==> src/rtl/mips_inst_injector.sv <==
// mips_inst_injector: FIFO-buffered instruction source for the MIPS core's
// external-instruction port, with a retire trace for scoreboarding.
// Optional macro INJ_AUTOSTOP_EN: stop streaming (return to IDLE) when the
// FIFO runs dry instead of inserting NOP bubbles.
module mips_inst_injector #(
  parameter int unsigned DEPTH = 8,
  parameter int unsigned CNT_W = 16
) (
  input  logic             clk,
  input  logic             rst,
  input  logic             in_valid,
  input  logic [31:0]      in_data,
  output logic             in_ready,
  input  logic             run,
  input  logic [31:0]      pc_current,
  output logic [31:0]      ext_inst,
  output logic             ext_inst_en,
  output logic             retire_valid,
  output logic [31:0]      retire_pc,
  output logic [31:0]      retire_inst,
  output logic             busy,
  output logic [CNT_W-1:0] issued_count,
  output logic [CNT_W-1:0] bubble_count
);

  localparam int unsigned PTR_W  = (DEPTH > 1) ? $clog2(DEPTH) : 1;
  localparam int unsigned FILL_W = PTR_W + 1;

  typedef enum logic {IDLE, RUN} state_t;

  state_t            state, state_next;
  logic [31:0]       mem [DEPTH];
  logic [PTR_W-1:0]  wr_ptr, rd_ptr;
  logic [FILL_W-1:0] fill;
  logic              full, empty, push, pop;
  logic              inst_real, inst_real_next;
  logic [31:0]       ext_inst_next;
  logic              ext_inst_en_next;
  logic [CNT_W-1:0]  issued_next, bubble_next;
  logic              retire_valid_next;
  logic [31:0]       retire_pc_next, retire_inst_next;

  assign full     = (fill == FILL_W'(DEPTH));
  assign empty    = (fill == '0);
  assign in_ready = !full;
  assign push     = in_valid && !full;

  // FIFO storage; emptied logically by resetting the pointers and fill
  always_ff @(posedge clk) begin
    if (push) mem[wr_ptr] <= in_data;
  end

  // FIFO pointers and fill level
  always_ff @(posedge clk or negedge rst) begin
    if (!rst) begin
      wr_ptr <= '0;
      rd_ptr <= '0;
      fill   <= '0;
    end else begin
      if (push) wr_ptr <= wr_ptr + PTR_W'(1);
      if (pop)  rd_ptr <= rd_ptr + PTR_W'(1);
      case ({push, pop})
        2'b10:   fill <= fill + FILL_W'(1);
        2'b01:   fill <= fill - FILL_W'(1);
        default: fill <= fill;
      endcase
    end
  end

  // Next state, issue decision and counter updates
  always_comb begin
    state_next       = state;
    pop              = 1'b0;
    ext_inst_next    = 32'h0;
    ext_inst_en_next = 1'b0;
    inst_real_next   = 1'b0;
    issued_next      = issued_count;
    bubble_next      = bubble_count;
    case (state)
      IDLE: begin
        if (run) state_next = RUN;
      end
      RUN: begin
        if (!run) begin
          state_next = IDLE;
        end else if (!empty) begin
          pop              = 1'b1;
          ext_inst_next    = mem[rd_ptr];
          ext_inst_en_next = 1'b1;
          inst_real_next   = 1'b1;
          if (issued_count != '1) issued_next = issued_count + CNT_W'(1);
        end else begin
`ifdef INJ_AUTOSTOP_EN
          state_next = IDLE;
`else
          ext_inst_en_next = 1'b1;
          if (bubble_count != '1) bubble_next = bubble_count + CNT_W'(1);
`endif
        end
      end
      default: state_next = IDLE;
    endcase
  end

  // Retire the word presented this cycle if it came from the FIFO
  always_comb begin
    retire_valid_next = ext_inst_en && inst_real;
    retire_pc_next    = retire_pc;
    retire_inst_next  = retire_inst;
    if (retire_valid_next) begin
      retire_pc_next   = pc_current;
      retire_inst_next = ext_inst;
    end
  end

  // State and registered outputs
  always_ff @(posedge clk or negedge rst) begin
    if (!rst) begin
      state        <= IDLE;
      busy         <= 1'b0;
      ext_inst     <= 32'h0;
      ext_inst_en  <= 1'b0;
      inst_real    <= 1'b0;
      issued_count <= '0;
      bubble_count <= '0;
      retire_valid <= 1'b0;
      retire_pc    <= 32'h0;
      retire_inst  <= 32'h0;
    end else begin
      state        <= state_next;
      busy         <= (state_next == RUN);
      ext_inst     <= ext_inst_next;
      ext_inst_en  <= ext_inst_en_next;
      inst_real    <= inst_real_next;
      issued_count <= issued_next;
      bubble_count <= bubble_next;
      retire_valid <= retire_valid_next;
      retire_pc    <= retire_pc_next;
      retire_inst  <= retire_inst_next;
    end
  end

endmodule

==> config.mk <==
export PLATFORM = asap7
export DESIGN_NAME = mips_inst_injector
export DESIGN_NICKNAME = d
export VERILOG_FILES = /design/src/rtl/mips_inst_injector.sv
export SDC_FILE = /design/constraint.sdc
export NUM_CORES = 1
export LEC_CHECK = 0
export BUFFER_PORTS_ARGS = -buffer_cell BUFx4_ASAP7_75t_R
export CORE_UTILIZATION = 64
export CORNER = TC
export CTS_CLUSTER_DIAMETER = 25
export CTS_CLUSTER_SIZE = 8
export DETAILED_ROUTE_END_ITERATION = 12
export PLACE_DENSITY = 0.87
export RECOVER_POWER = 25
export SLEW_MARGIN = 20
export SYNTH_ARGS = -nofsm -noshare
export SYNTH_HDL_FRONTEND = slang
export SYNTH_SLANG_ARGS = --single-unit
export TNS_END_PERCENT = 10
==> constraint.sdc <==
# times in ps, capacitances in fF
create_clock -name clk -period 585 [get_ports clk]
set_input_delay 117 -clock clk [delete_from_list [all_inputs] [get_ports clk]]
set_output_delay 117 -clock clk [all_outputs]
set_load 2 [all_outputs]
**After elaboration in Yosys (flattened, before gate mapping)**

Memory sizes are Yosys's and may differ from the RTL's.
Cells that the tools add are included.

- Output and inout port bits: 132
- Bits of input ports: 68
- Bits in registers: 142
- Memories kept: 1
- Bits in writable memories: 256
- Word-level logic and storage cells: 43

- Mux-type cells: 11
- Reduce and logical (&&, ||, !) cells: 7
- $add $sub $neg: 6
- Equality and inequality tests: 5
- Bitwise logic cells: 1

Memory list:

| memory | depth | width | read ports | clocked after Yosys merged registers in | write ports | line | text |
|---|---|---|---|---|---|---|---|
| mem | 8 | 32 | 1 | 0 | 1 | 32 | `logic [31:0] mem [DEPTH];` |

Operator list:

| operator | number |
|---|---|
| $mux 32 | 3 |
| $add 16x1->16 const B | 2 |
| $ne 16x16->1 const B | 2 |
| $pmux 4 s2 | 1 |
| $reduce_and 4->1 | 2 |
| $mux 1 | 7 |
| $add 3x1->3 const B | 2 |
| $add 4x1->4 const B | 1 |
| $eq 4x4->1 const B | 1 |
| $logic_not 4->1 | 1 |
| $sub 4x1->4 const B | 1 |
| $eq 2x1->1 const B | 1 |
| $eq 2x2->1 const B | 1 |
| $logic_and 1x1->1 | 2 |
| $reduce_bool 2->1 | 1 |
| $logic_not 1->1 | 1 |
| $not 1->1 | 1 |

**Logic depth before layout (Yosys ltp)**

Gate-level depths: netlist (run 1).

- Word-level depth: 6
- Depth in mapped cells: 11
- Mapped depth without buffers: 9

**Least setup slack after synthesis (run 1)**

OpenSTA, ideal clock, no wires.

- Path type: input port to flip-flop
- Start point: input port run
- End point: register fill[2]
- Path slack: 232.4 ps
- Stages on the path: 10
- Arrival: 333.6 ps
- Data required time: 566.0 ps
- Path buffers: 1
- Setup time: 19.0 ps
- Path through: INVx1 -> OR3x1 -> BUFx6f -> NOR2x1 -> FAx1 -> INVx1 -> OA211x2 -> AO21x1 -> OA21x2 -> XNOR2x2

- Word-level cells in the longest chain between the ends: 4
- Elaborated cells on any way between the ends: 6
- Classes of those cells: eq/ne (2); mux (3); reduce/logical (1)

RTL lines:

| item | line | text |
|---|---|---|
| from (decl) | 14 | `input logic run,` |
| $mux 1 * | 84 | `if (!run) begin` |
| $mux 1 * | 79 | `case (state)` |
| $eq 2x1->1 or $eq 2x2->1 (tied branches) | 62 | `case ({push, pop})` |
| $pmux 4 s2 or $reduce_bool 2->1 (tied branches) | -- |  |
| to (signal assigned) | 63 | `2'b10: fill <= fill + FILL_W'(1);` |
| to (signal assigned) | 64 | `2'b01: fill <= fill - FILL_W'(1);` |
| to (signal assigned) | 65 | `default: fill <= fill;` |
| to (decl) | 34 | `logic [FILL_W-1:0] fill;` |

Mark *: on every way between the ends. The rest lies on a longest branch, timed or not.
A chain may end at the register's enable or synchronous reset.

**Final worst setup path (run 1)**

- Start point: register ext_inst_en
- End point: register retire_pc[1]

- Word-level cells in the longest chain between the ends: 1

RTL lines:

| item | line | text |
|---|---|---|
| from (decl) | 17 | `output logic ext_inst_en,` |
| from (signal assigned) | 133 | `ext_inst_en <= ext_inst_en_next;` |
| $logic_and 1x1->1 | 107 | `retire_valid_next = ext_inst_en && inst_real;` |
| to (signal assigned) | 138 | `retire_pc <= retire_pc_next;` |
| to (decl) | 19 | `output logic [31:0] retire_pc,` |

No other way between the ends.

==> reports/qor_table.md, run 1 <==
| Group | Item | Reported |
|:---|:---|:---|
| run status | Outcome | finished, violations left |
| run status | Failing checks | slew limit |
| worst setup path | Arrival time at the worst endpoint | 517 ps |
| synthesis | Number of synthesized register bits | 398 |
| worst setup path | Kind of start point of the critical path | flop |
| worst setup path | Launch point of the worst reg-to-reg path | ext_inst_en |
| synthesis | Synth Cell Area | 259 µm² |
| die | Placeable core region | 400 µm² |
| route | M2 Routed Length | 1770 µm |
| cts | Number of H-tree branching levels | 2 |
| cts | CTS root buffer | BUFx4_ASAP7_75t_R |
| global routing | First-pass GRT wire length | 7930 µm |
| synthesis | Dominant cell type by area after synthesis | DFFHQNx1_ASAP7_75t_R |
| route | Total length of routed M3 wires | 2360 µm |
| cts | Num CTS Buffers | 55 |
| die | Die height | 22.1 µm |
| cts | Clock buffer depth | 3 |
| synthesis | Top area cells in the synthesized netlist | DFFHQNx1_ASAP7_75t_R 29%, DFFASRHQNx1_ASAP7_75t_R 21%, AO21x1_ASAP7_75t_R 8.7% |
| worst setup path | Required time of the critical path | 670 ps |
| timing | Finish-stage setup viols | 0 |
| pwr | Worst vdd ir | 4960 µV |
| timing | Final min period | 432 ps |
| pwr | Cell Pwr Density | 13400 mW/mm² |
| worst setup path | Largest delay share family, worst path | buffers and inverters |
| worst setup path | Crit path depth | 5 |
| run | Number of maximum-capacitance constraint violations | 0 |
| synthesis | Mean cell area of the mapped netlist | 0.134 µm² |
| synthesis | Leading register cell type out of synthesis | DFFHQNx1_ASAP7_75t_R |
| hold path | Endpoint of the worst hold path | state |
| route | Count of unresolved DRC violations after routing | 0 |
| timing | Unrepaired setup endpoints after global routing | false |
| cts | TritonCTS clock tree | built |
| timing | Max Fclk | 2.32 GHz |
| worst setup path | Worst R2R End | retire_pc[1] |
| timing | Max-slew headroom | -28.9% |
| hold path | Worst min-delay path startpoint | run |
| cts | Number of sinks handled by clock tree synthesis | 398 |
| synthesis | Area share of the largest cell type after synthesis | 28.9% |
| worst setup path | Worst setup path class | reg2reg |
| die | Die Footprint | 489 µm² |
| finish | Number of fill cells | 1891 |
| route | Residual antenna-violating net count after detailed routing | 0 |
| timing | Post-Route Setup TNS | 0 ps |
| finish | Finished Cell Area | 293 µm² |
| placed design | Area of placed instances | 281 µm² |
| worst setup path | Count of buffering cells on the critical path with inverters included | 2 |
| global routing | Gr ovfl total | 0 |
| timing | Slew @ Worst Pin | 412 ps |
| worst setup path | Crit path cell chain | OR2x2 > INVx1 > BUFx16f > AND2x2 > AO21x1 |
| synthesis | Number of warning messages in the yosys log | 1 |
| placed design | Half-perimeter wire length of the detailed placement result | 3240 µm |
| placed design | Port Buffers | 199 |
| finish | Net total in the final layout | 2293 |
| route | Total wire length after detailed routing | 5010 µm |
| worst setup path | Critical Path Slowest Stage Cell | INVx1_ASAP7_75t_R |
| placed design | Cell total after placement | 2313 |
| finish | Post-route insts no fill | 2396 |
| synthesis | Most numerous cell in the Yosys netlist | INVx1_ASAP7_75t_R |
| synthesis | Number of cells produced by synthesis | 1925 |
| cts | Clock latency on the worst-skew pair | 106 ps |
| worst setup path | Worst Reg2Reg Path Length in Cells | 5 |
| cts | Post-CTS resize count | 0 |
| worst setup path | Longest individual stage delay on the worst path | 151 ps |
| timing | Worst Skew | 7.98 ps |
| pwr | Post-layout total power | 3.93 mW |
| die | Die Wd | 22.1 µm |
| global routing | Total Routing Usage GR | 12.3% |
| synthesis | Count of distinct cell types in the synthesized netlist | 36 |
| route | Routed wl M4 | 728 µm |
| timing | Max-slew violations | 84 |
| synthesis | Post-synthesis async set-or-reset flop share | 35.7% |
| finish | Combined area of the multi-input logic cells | 107 µm² |
| route | Via-per-instance ratio | 7.24 |
| finish | Antenna diode count | 0 |
| timing | Final hold violations | 0 |
| finish | Fraction of final layout cells with drive strength greater than 1 | 25.9% |
| global routing | Vias in the first global route | 16000 |
| cts | Clock Pin Slew Worst Setup and Hold Paths | 15 ps |
| hold path | Count of cells along the worst hold path | 1 |
| die | Number of placement rows | 74 |
| route | Number of violations reported at the end of detailed-routing iteration 0 | 447 |
| placed design | Final Wtd Congestion | 0.578 |
| finish | Sequential cell area in the final layout | 128 µm² |
| timing | Share of the clock period used by the worst path | 73.8% |
| synthesis | Most instantiated cells after synthesis | 273 x INVx1_ASAP7_75t_R, 258 x AO21x1_ASAP7_75t_R, 256 x DFFHQNx1_ASAP7_75t_R |
| route | Drt pass-1 iters | 4 |
| hold path | Class of the tightest hold or removal check | in2reg |
| route | Vias | 17400 |
| finish | Area growth, synth to finish | 13.4% |
| worst setup path | Minimum setup slack among reg-to-reg paths | 153 ps |
| pwr | Leakage power of the design | 227 nW |
| global routing | Largest net degree at the start of global routing | 98 |
| route | Routed length per placed instance | 2.09 µm |
| die | Count of boundary I/O pins | 200 |
| synthesis | Sequential element share of the synthesized area | 49.7% |
| route | Top layer in use | M6 |
| die | Initial Utilization | 64.6% |
| worst setup path | CP endpoint kind | flop |
| worst setup path | Top fanout value on the critical path | 40 |
| cts | Total setup buffers inserted after CTS | 0 |
| cts | Number of hold buffers added after CTS | 0 |
| timing | Hold Worst Slack | 23.3 ps |
area by class of cell:
class	count	share of cell area (%)
sequential	398	43.8
multi-input combinational	1122	36.5
timing repair buffer	231	8.17
inverter	274	4.10
clock buffer	81	3.89
tie	142	2.12
tap	148	1.47
metrics by stage:
stage / setup WS, ps / utilization (%)
6_report: 153 / 73.3
5_1_grt: 147 / 73.3
4_1_cts: 169 / 73.2
3_5_place_dp: 159 / 70.3
3_3_place_gp: 166 / 70.3
2_1_floorplan: 232 / -
state kept, by name, indices dropped and copies added (netlist names), 3 cells and up:
name          count
bubble_count     16
retire_inst      32
issued_count     16
rd_ptr            3
mem             256
wr_ptr            3
fill              4
ext_inst         32
retire_pc        32
power breakdown:
| part | switching [mW] | leakage [nW] | total [mW] | internal, mW |
|---|---|---|---|---|
| registers | 0.265 | 82.9 | 1.67 | 1.40 |
| clock network | 0.272 | 14.7 | 0.626 | 0.354 |
| logic | 0.754 | 130 | 1.64 | 0.882 |
| total | 1.29 | 227 | 3.93 | 2.64 |
layout by cell type (no fill, tap or decap), drive strengths merged:
cell type	instances
OA221	1
OR3	78
OAI21	7
OR5	2
OA21	71
AOI21	3
NAND3	2
NOR2	202
OR2	4
TIEHI	142
AND4	4
DFFHQN	256
FA	1
AND2	40
NAND2	198
BUF	312
DFFASRHQN	142
XNOR2	26
NOR3	1
OA211	130
AO221	1
AO21	258
INV	274
AND3	75
OR4	18
kinds of logic (layout without fill, tap and decap cells):
family          after synthesis  after routing  share of synthesized area [%]
other cells                   1            142                         0.0169
xor+xnor                     26             26                           1.68
fa+ha+maj                     1              1                         0.0789
simple gates                624            624                           21.6
flops                       398            398                           49.7
buf+inv                     404            586                           9.00
compound gates              471            471                           18.0
how the worst max path moves through the flow:
stage | to | startpoint
6_report | retire_pc[1] | ext_inst_en
5_1_grt | retire_pc[1] | ext_inst_en
4_1_cts | in_ready | fill[0]
3_5_place_dp | fill[2] | run
3_3_place_gp | fill[2] | run
2_1_floorplan | fill[2] | run
layer usage:
layer  vias up  GRT usage, %
M1        6636             -
M2        9252          30.1
M3        1303          24.4
M4         161          3.07
M5           4          2.91
M6           0             0
M7           -             0
Power figures use the tool's default switching activity.
==> run 2: changes to the inputs <==
--- a/config.mk
+++ b/config.mk
@@ -6,12 +6,12 @@
 export NUM_CORES = 1
 export LEC_CHECK = 0
 export BUFFER_PORTS_ARGS = -buffer_cell BUFx4_ASAP7_75t_R
-export CORE_UTILIZATION = 64
+export CORE_UTILIZATION = 60
 export CORNER = TC
 export CTS_CLUSTER_DIAMETER = 25
 export CTS_CLUSTER_SIZE = 8
 export DETAILED_ROUTE_END_ITERATION = 12
-export PLACE_DENSITY = 0.87
+export PLACE_DENSITY = 0.82
 export RECOVER_POWER = 25
 export SLEW_MARGIN = 20
 export SYNTH_ARGS = -nofsm -noshare
==> constraint.sdc (replaced) <==
# times in ps, capacitances in fF
create_clock -name clk -period 400 [get_ports clk]
set_input_delay 80 -clock clk [delete_from_list [all_inputs] [get_ports clk]]
set_output_delay 80 -clock clk [all_outputs]
set_load 2 [all_outputs]
==> reports/qor_table.md, run 2 (synthesis results as in run 1) <==
| Group | Item | Reported | vs previous |
|:---|:---|:---|:---|
| global routing | Total Routing Usage GR | 11.8% | -0.54 points |
| run status | Outcome | finished, violations left |  |
| worst setup path | Worst setup path class | reg2out |  |
| route | Number of violations reported at the end of detailed-routing iteration 0 | 378 | -15% |
| worst setup path | Worst Reg2Reg Path Length in Cells | 9 | +4 |
| cts | Total setup buffers inserted after CTS | 0 | unchanged |
| route | Total length of routed M3 wires | 2340 µm | -0.76% |
| run | Number of maximum-capacitance constraint violations | 0 | unchanged |
| pwr | Cell Pwr Density | 19600 mW/mm² | +46% |
| placed design | Port Buffers | 199 | unchanged |
| route | Via-per-instance ratio | 7.08 | -2.3% |
| placed design | Worst slack after detailed placement | 43.7 ps | -115 ps |
| route | Drt pass-1 iters | 4 | unchanged |
| timing | Max-slew headroom | -9.31% | +20 points |
| cts | Clock latency on the worst-skew pair | 108 ps | +2 ps |
| timing | Slew @ Worst Pin | 350 ps | -62.6 ps |
| finish | Area growth, synth to finish | 14.6% |  |
| finish | Max FFs per register | 256 | unchanged |
| cts | Number of sinks handled by clock tree synthesis | 398 | unchanged |
| worst setup path | Critical Path Slowest Stage Cell | DFFASRHQNx1_ASAP7_75t_R |  |
| route | M2 Routed Length | 1890 µm | +6.5% |
| route | Count of unresolved DRC violations after routing | 0 | unchanged |
| finish | Fraction of final layout cells with drive strength greater than 1 | 27.2% | +1.3 points |
| route | Routed length per placed instance | 2.08 µm | -0.65% |
| hold path | Class of the tightest hold or removal check | in2reg |  |
| finish | Most frequent cells in the layout | 272 x INVx1_ASAP7_75t_R, 258 x AO21x1_ASAP7_75t_R, 256 x DFFHQNx1_ASAP7_75t_R |  |
| route | Vias | 17300 | -0.50% |
| pwr | Switching part of the total power | 32.7% | -0.12 points |
| placed design | Final Wtd Congestion | 0.582 | +0.59% |
| timing | Share of the clock period used by the worst path | 93.8% |  |
| finish | Net total in the final layout | 2322 | +1.3% |
| timing | Worst-case setup margin in the final layout | 24.9 ps | -128 ps |
| global routing | Largest net degree at the start of global routing | 79 | -19% |
| hold path | Count of cells along the worst hold path | 2 | +1 |
| timing | Final hold violations | 0 | unchanged |
| route | Routed wl M4 | 703 µm | -3.4% |
| worst setup path | Required time of the critical path | 320 ps | -350 ps |
| worst setup path | Count of buffering cells on the critical path with inverters included | 1 | -1 |
| die | Number of placement rows | 76 | +2.7% |
| placed design | Half-perimeter wire length of the detailed placement result | 3250 µm | +0.15% |
| cts | Number of H-tree branching levels | 2 | unchanged |
| finish | Antenna diode count | 0 | unchanged |
| worst setup path | Kind of start point of the critical path | flop |  |
| timing | Worst Skew | 9.23 ps | +1.25 ps |
| finish | Most common cell after layout, fill and taps aside | INVx1_ASAP7_75t_R |  |
| die | Count of boundary I/O pins | 200 | unchanged |
| finish | Post-Route Utilization | 69.7% | -3.6 points |
| pwr | Gate power share | 41.4% | -0.2 points |
| pwr | Switching power of the nets | 1.90 mW | +47% |
| die | Die Footprint | 518 µm² | +6.1% |
| timing | Hold Worst Slack | 9.90 ps | -13.4 ps |
| worst setup path | Longest individual stage delay on the worst path | 94 ps | -57 ps |
| route | Residual antenna-violating net count after detailed routing | 0 | unchanged |
| timing | Unrepaired setup endpoints after global routing | false |  |
| global routing | Vias in the first global route | 15700 | -2.3% |
| global routing | Gr ovfl total | 0 | unchanged |
| timing | Max-slew violations | 77 | -8.3% |
| run status | Failing checks | slew limit |  |
| pwr | Clk network pwr share | 16.7% | +0.8 points |
| finish | Most flops, register | mem |  |
| timing | Final min period | 375 ps |  |
| cts | CTS root buffer | BUFx4_ASAP7_75t_R |  |
| pwr | Leakage power of the design | 230 nW | +1.3% |
| cts | Clock buffer depth | 3 | unchanged |
| worst setup path | Top fanout value on the critical path | 7 | -83% |
| die | Die Wd | 22.8 µm | +3.0% |
| placed design | Cell total after placement | 2323 | +0.43% |
| timing | Finish-stage setup viols | 0 | unchanged |
| hold path | Endpoint of the worst hold path | mem[2][10] |  |
| cts | Clock Pin Slew Worst Setup and Hold Paths | 14 ps | about the same |
| timing | Max Fclk | 2.67 GHz |  |
| pwr | Cell-internal power | 3.90 mW | +48% |
| pwr | Reg power frac | 41.9% | -0.5 points |
| route | Total wire length after detailed routing | 5070 µm | +1.2% |
| worst setup path | Crit path cell chain | AND3x1 > NAND2x1 > BUFx4 |  |
| worst setup path | CP endpoint kind | output pin |  |
| worst setup path | Worst R2R End | fill[2] |  |
| cts | Post-CTS resize count | 0 | unchanged |
| die | Die height | 22.8 µm | +3.0% |
| worst setup path | Largest delay share family, worst path | flip-flops |  |
| die | Placeable core region | 426 µm² | +6.3% |
| timing | Post-Route Setup TNS | 0 ps | unchanged |
| global routing | First-pass GRT wire length | 7960 µm | +0.35% |
| cts | TritonCTS clock tree | built |  |
| worst setup path | Launch point of the worst reg-to-reg path | fill[0] |  |
| pwr | Worst vdd ir | 6320 µV | +27% |
| worst setup path | Arrival time at the worst endpoint | 295 ps | -222 ps |
| cts | Num CTS Buffers | 55 | unchanged |
| die | Initial Utilization | 60.8% | -3.8 points |
| worst setup path | Minimum setup slack among reg-to-reg paths | 32 ps | -121 ps |
| finish | Post-route insts no fill | 2440 | +1.8% |
| hold path | Worst min-delay path startpoint | in_data[10] |  |
-- run 2: cell types whose count changed in the layout (fill, tap and decap cells not counted) --
cell                 delta
BUFx24_ASAP7_75t_R      +1
BUFx6f_ASAP7_75t_R      +4
BUFx3_ASAP7_75t_R       +4
BUFx16f_ASAP7_75t_R     -2
BUFx2_ASAP7_75t_R      +33
INVx1_ASAP7_75t_R       -1
BUFx8_ASAP7_75t_R       -1
INVx3_ASAP7_75t_R       +1
INVx2_ASAP7_75t_R       +1
-- run 2: worst register-to-register path, delay by kind of cell (launching register included) --
| kind | cells | stage delay, ps |
|---|---|---|
| DFF | 1 | 94 |
| and+or+nand+nor | 3 | 95 |
| AOI/OAI and AO/OA | 3 | 87 |
| adders and majority gates | 1 | 29 |
| buffers and inverters | 1 | 17 |
| xor gates and xnor gates | 1 | 28 |
-- run 2: power by group through the flow --
stage          sequential [mW]  combinational, mW  clock (mW)
3_5_place_dp              2.46               2.39           0
4_1_cts                   2.43               2.40       0.975
3_3_place_gp              2.45               2.36           0
5_1_grt                   2.46               2.52        1.02
6_report                  2.43               2.40       0.969
2_1_floorplan             2.41               2.01           0
-- run 2: how the worst max path moves through the flow --
| stage | startpoint | endpoint | slack, ps | cells past startpoint |
|---|---|---|---|---|
| floorplan | fill[1] | fill[2] | 55 | 10 |
| global placement | fill[0] | fill[2] | 51 | 9 |
| detailed placement | fill[0] | fill[2] | 44 | 9 |
| CTS | fill[0] | in_ready | 21 | 3 |
| global route | fill[0] | in_ready | 9 | 3 |
| finish | fill[0] | in_ready | 25 | 3 |
-- run 2: through the flow --
stage | cell area (µm²) | power, mW
6_report | 296 | 5.80
5_1_grt | 296 | 5.99
4_1_cts | 295 | 5.80
3_5_place_dp | 282 | 4.84
3_3_place_gp | 282 | 4.80
2_1_floorplan | 265 | 4.42
-- run 2: metal layers --
metal / share of wire, % / up-vias / global-route usage (%)
M2: 37 / 9219 / 29.6
M4: 14 / 165 / 3.07
M6: 0.059 / 0 / 0
M3: 46 / 1177 / 22.7
M5: 2.6 / 2 / 2.71
M7: 0 / - / 0
M1: - / 6707 / -
-- run 2: cell type report --
class	instances	area [µm²]
repair buffers	260	25.9
inverters	274	12.0
clock inverters	1	0.0729
tie cells	142	6.21
flip-flops and latches	398	128
multi-input cells	1122	107
clock buffers	91	12.4
fillers	2170	129
well taps	152	4.43
-- run 2: timing repair --
action / CTS / global route
endpoints found under the setup margin: 0 / 0
hold buffers: 3 / 22
endpoints found under the hold margin: 40 / 93
==> run 3: changes to the inputs <==
--- a/config.mk
+++ b/config.mk
@@ -12,7 +12,6 @@
 export CTS_CLUSTER_SIZE = 8
 export DETAILED_ROUTE_END_ITERATION = 12
 export PLACE_DENSITY = 0.82
-export RECOVER_POWER = 25
 export SLEW_MARGIN = 20
 export SYNTH_ARGS = -nofsm -noshare
 export SYNTH_HDL_FRONTEND = slang
==> reports/qor_table.md, run 3 (synthesis results as in run 1) <==
| Group | Item | Reported | vs previous |
|:---|:---|:---|:---|
| pwr | Cell Pwr Density | 19500 mW/mm² | about the same |
| timing | Post-Route Setup TNS | 0 ps | unchanged |
| worst setup path | Worst Reg2Reg Path Length in Cells | 9 | unchanged |
| cts | Clock buffer depth | 3 | unchanged |
| global routing | Top Usage Layer GRT | M2 |  |
| route | Via-per-instance ratio | 7.08 | about the same |
| timing | Final min period | 375 ps | -0.168 ps |
| cts | Number of H-tree branching levels | 2 | unchanged |
| global routing | Gr ovfl total | 0 | unchanged |
| route | Number of violations reported at the end of detailed-routing iteration 0 | 384 | +1.6% |
| timing | Max-slew violations | 0 | -100% |
| global routing | Global-route track usage on M4 | 3.07% | unchanged |
| cts | Clock Pin Slew Worst Setup and Hold Paths | 14 ps | about the same |
| global routing | Total Routing Usage GR | 11.8% | unchanged |
| die | Count of boundary I/O pins | 200 | unchanged |
| route | Total wire length after detailed routing | 5070 µm | about the same |
| worst setup path | Top fanout value on the critical path | 7 | unchanged |
| die | Number of placement rows | 76 | unchanged |
| worst setup path | Minimum setup slack among reg-to-reg paths | 34 ps | +2 ps |
| worst setup path | Worst R2R End | fill[2] |  |
| timing | Worst Skew | 9.22 ps | -0.00606 ps |
| die | Initial Utilization | 60.8% | unchanged |
| finish | Antenna diode count | 0 | unchanged |
| route | Residual antenna-violating net count after detailed routing | 0 | unchanged |
| route | Count of unresolved DRC violations after routing | 0 | unchanged |
| finish | Most common cell after layout, fill and taps aside | INVx1_ASAP7_75t_R |  |
| placed design | Half-perimeter wire length of the detailed placement result | 3250 µm | unchanged |
| die | Die height | 22.8 µm | unchanged |
| die | Die Wd | 22.8 µm | unchanged |
| finish | Max FFs per register | 256 | unchanged |
| run | Number of maximum-capacitance constraint violations | 0 | unchanged |
| global routing | Largest net degree at the start of global routing | 79 | unchanged |
| timing | Max Fclk | 2.67 GHz | about the same |
| worst setup path | Launch point of the worst reg-to-reg path | fill[0] |  |
| cts | TritonCTS clock tree | built |  |
| timing | Final hold violations | 0 | unchanged |
| finish | Area growth, synth to finish | 14.7% | about the same |
| pwr | Worst vdd ir | 6320 µV | about the same |
| cts | Total setup buffers inserted after CTS | 0 | unchanged |
| timing | Slew @ Worst Pin | 165 ps | -185 ps |
| timing | Unrepaired setup endpoints after global routing | false |  |
| timing | Hold Worst Slack | 6.98 ps | -2.92 ps |
| placed design | Final Wtd Congestion | 0.582 | unchanged |
| die | Die Footprint | 518 µm² | unchanged |
| worst setup path | Arrival time at the worst endpoint | 295 ps | about the same |
| timing | Share of the clock period used by the worst path | 93.7% | about the same |
| cts | Number of sinks handled by clock tree synthesis | 398 | unchanged |
| timing | Max-slew headroom | 48.4% | +58 points |
| finish | Net total in the final layout | 2322 | unchanged |
| pwr | Leakage power of the design | 231 nW | +0.16% |
| route | Vias | 17300 | -0.023% |
| worst setup path | CP endpoint kind | output pin |  |
| route | Routed length per placed instance | 2.08 µm | about the same |
| global routing | Vias in the first global route | 15700 | unchanged |
| global routing | Routing usage on M3 | 22.7% | unchanged |
| global routing | M2 global-route usage | 29.6% | unchanged |
| worst setup path | Kind of start point of the critical path | flop |  |
| cts | CTS root buffer | BUFx4_ASAP7_75t_R |  |
| cts | Clock latency on the worst-skew pair | 108 ps | about the same |
| run status | Outcome | finished clean |  |
| timing | Finish-stage setup viols | 0 | unchanged |
| worst setup path | Required time of the critical path | 320 ps | about the same |
| global routing | First-pass GRT wire length | 7960 µm | unchanged |
| worst setup path | Worst setup path class | reg2out |  |
| finish | Most frequent cells in the layout | 272 x INVx1_ASAP7_75t_R, 258 x AO21x1_ASAP7_75t_R, 256 x DFFHQNx1_ASAP7_75t_R |  |
| placed design | Port Buffers | 199 | unchanged |
| die | Placeable core region | 426 µm² | unchanged |
| finish | Fraction of final layout cells with drive strength greater than 1 | 27.2% | unchanged |
| finish | Most flops, register | mem |  |
| hold path | Class of the tightest hold or removal check | in2async |  |
| route | Drt pass-1 iters | 3 | -1 |
| cts | Num CTS Buffers | 55 | unchanged |
[run 3: cell count changes in the layout (fill, tap and decap cells not counted)]
| cell | change |
|---|---|
| BUFx3_ASAP7_75t_R | +1 |
| INVx2_ASAP7_75t_R | -1 |
| BUFx2_ASAP7_75t_R | -3 |
| BUFx4_ASAP7_75t_R | +1 |
| INVx3_ASAP7_75t_R | +1 |
| BUFx10_ASAP7_75t_R | +1 |
[run 3: what timing repair did]
action | in CTS | in global routing
gates resized for setup | 0 | 0
endpoints found under the hold margin | 40 | 93
hold buffers | 3 | 22
[run 3: report_power, final]
part / switching (mW) / total [mW] / leakage (nW) / internal [mW]
Clock: 0.408 / 0.968 / 16.0 / 0.560
Combinational: 1.11 / 2.40 / 132 / 1.29
Sequential: 0.377 / 2.43 / 82.9 / 2.05
Total: 1.90 / 5.80 / 231 / 3.90
[run 3: cell type report]
type	count	area, µm²
tie	142	6.21
tap	152	4.43
inverter	274	12.1
clock inverter	1	0.0729
fill	2167	129
multi-input combinational	1122	107
clock buffer	91	12.4
timing repair buffer	260	26.1
sequential	398	128
[run 3: worst max-delay path: stages (launching register included)]
cell and delay [ps]:
DFFASRHQNx1_ASAP7_75t_R 94, AND3x1_ASAP7_75t_R 48, NAND2x1_ASAP7_75t_R 16, BUFx4_ASAP7_75t_R 31
[run 3: how the worst max path moves through the flow]
| stage | start | to | depth (start not counted) |
|---|---|---|---|
| 2_1_floorplan | fill[1] | fill[2] | 10 |
| 3_3_place_gp | fill[0] | fill[2] | 9 |
| 3_5_place_dp | fill[0] | fill[2] | 9 |
| 4_1_cts | fill[0] | in_ready | 3 |
| 5_1_grt | fill[0] | in_ready | 3 |
| 6_report | fill[0] | in_ready | 3 |
[run 3: through the flow]
step	instance area [µm²]	util [%]	total power, mW	setup WS, ps	instances
global placement	282	66.4	4.80	50.9	2323
global route	297	69.7	5.99	8.68	2440
finish	297	69.7	5.80	25.0	2440
detailed placement	282	66.4	4.84	43.7	2323
CTS	295	69.3	5.80	20.9	2418
floorplan	265	-	4.42	55.4	2066
[run 3: per-layer routing]
layer	wire [µm]	up-vias
M2	1890	9211
M1	-	6707
M3	2340	1182
M4	696	164
M7	0	-
M5	134	2
M6	3	0
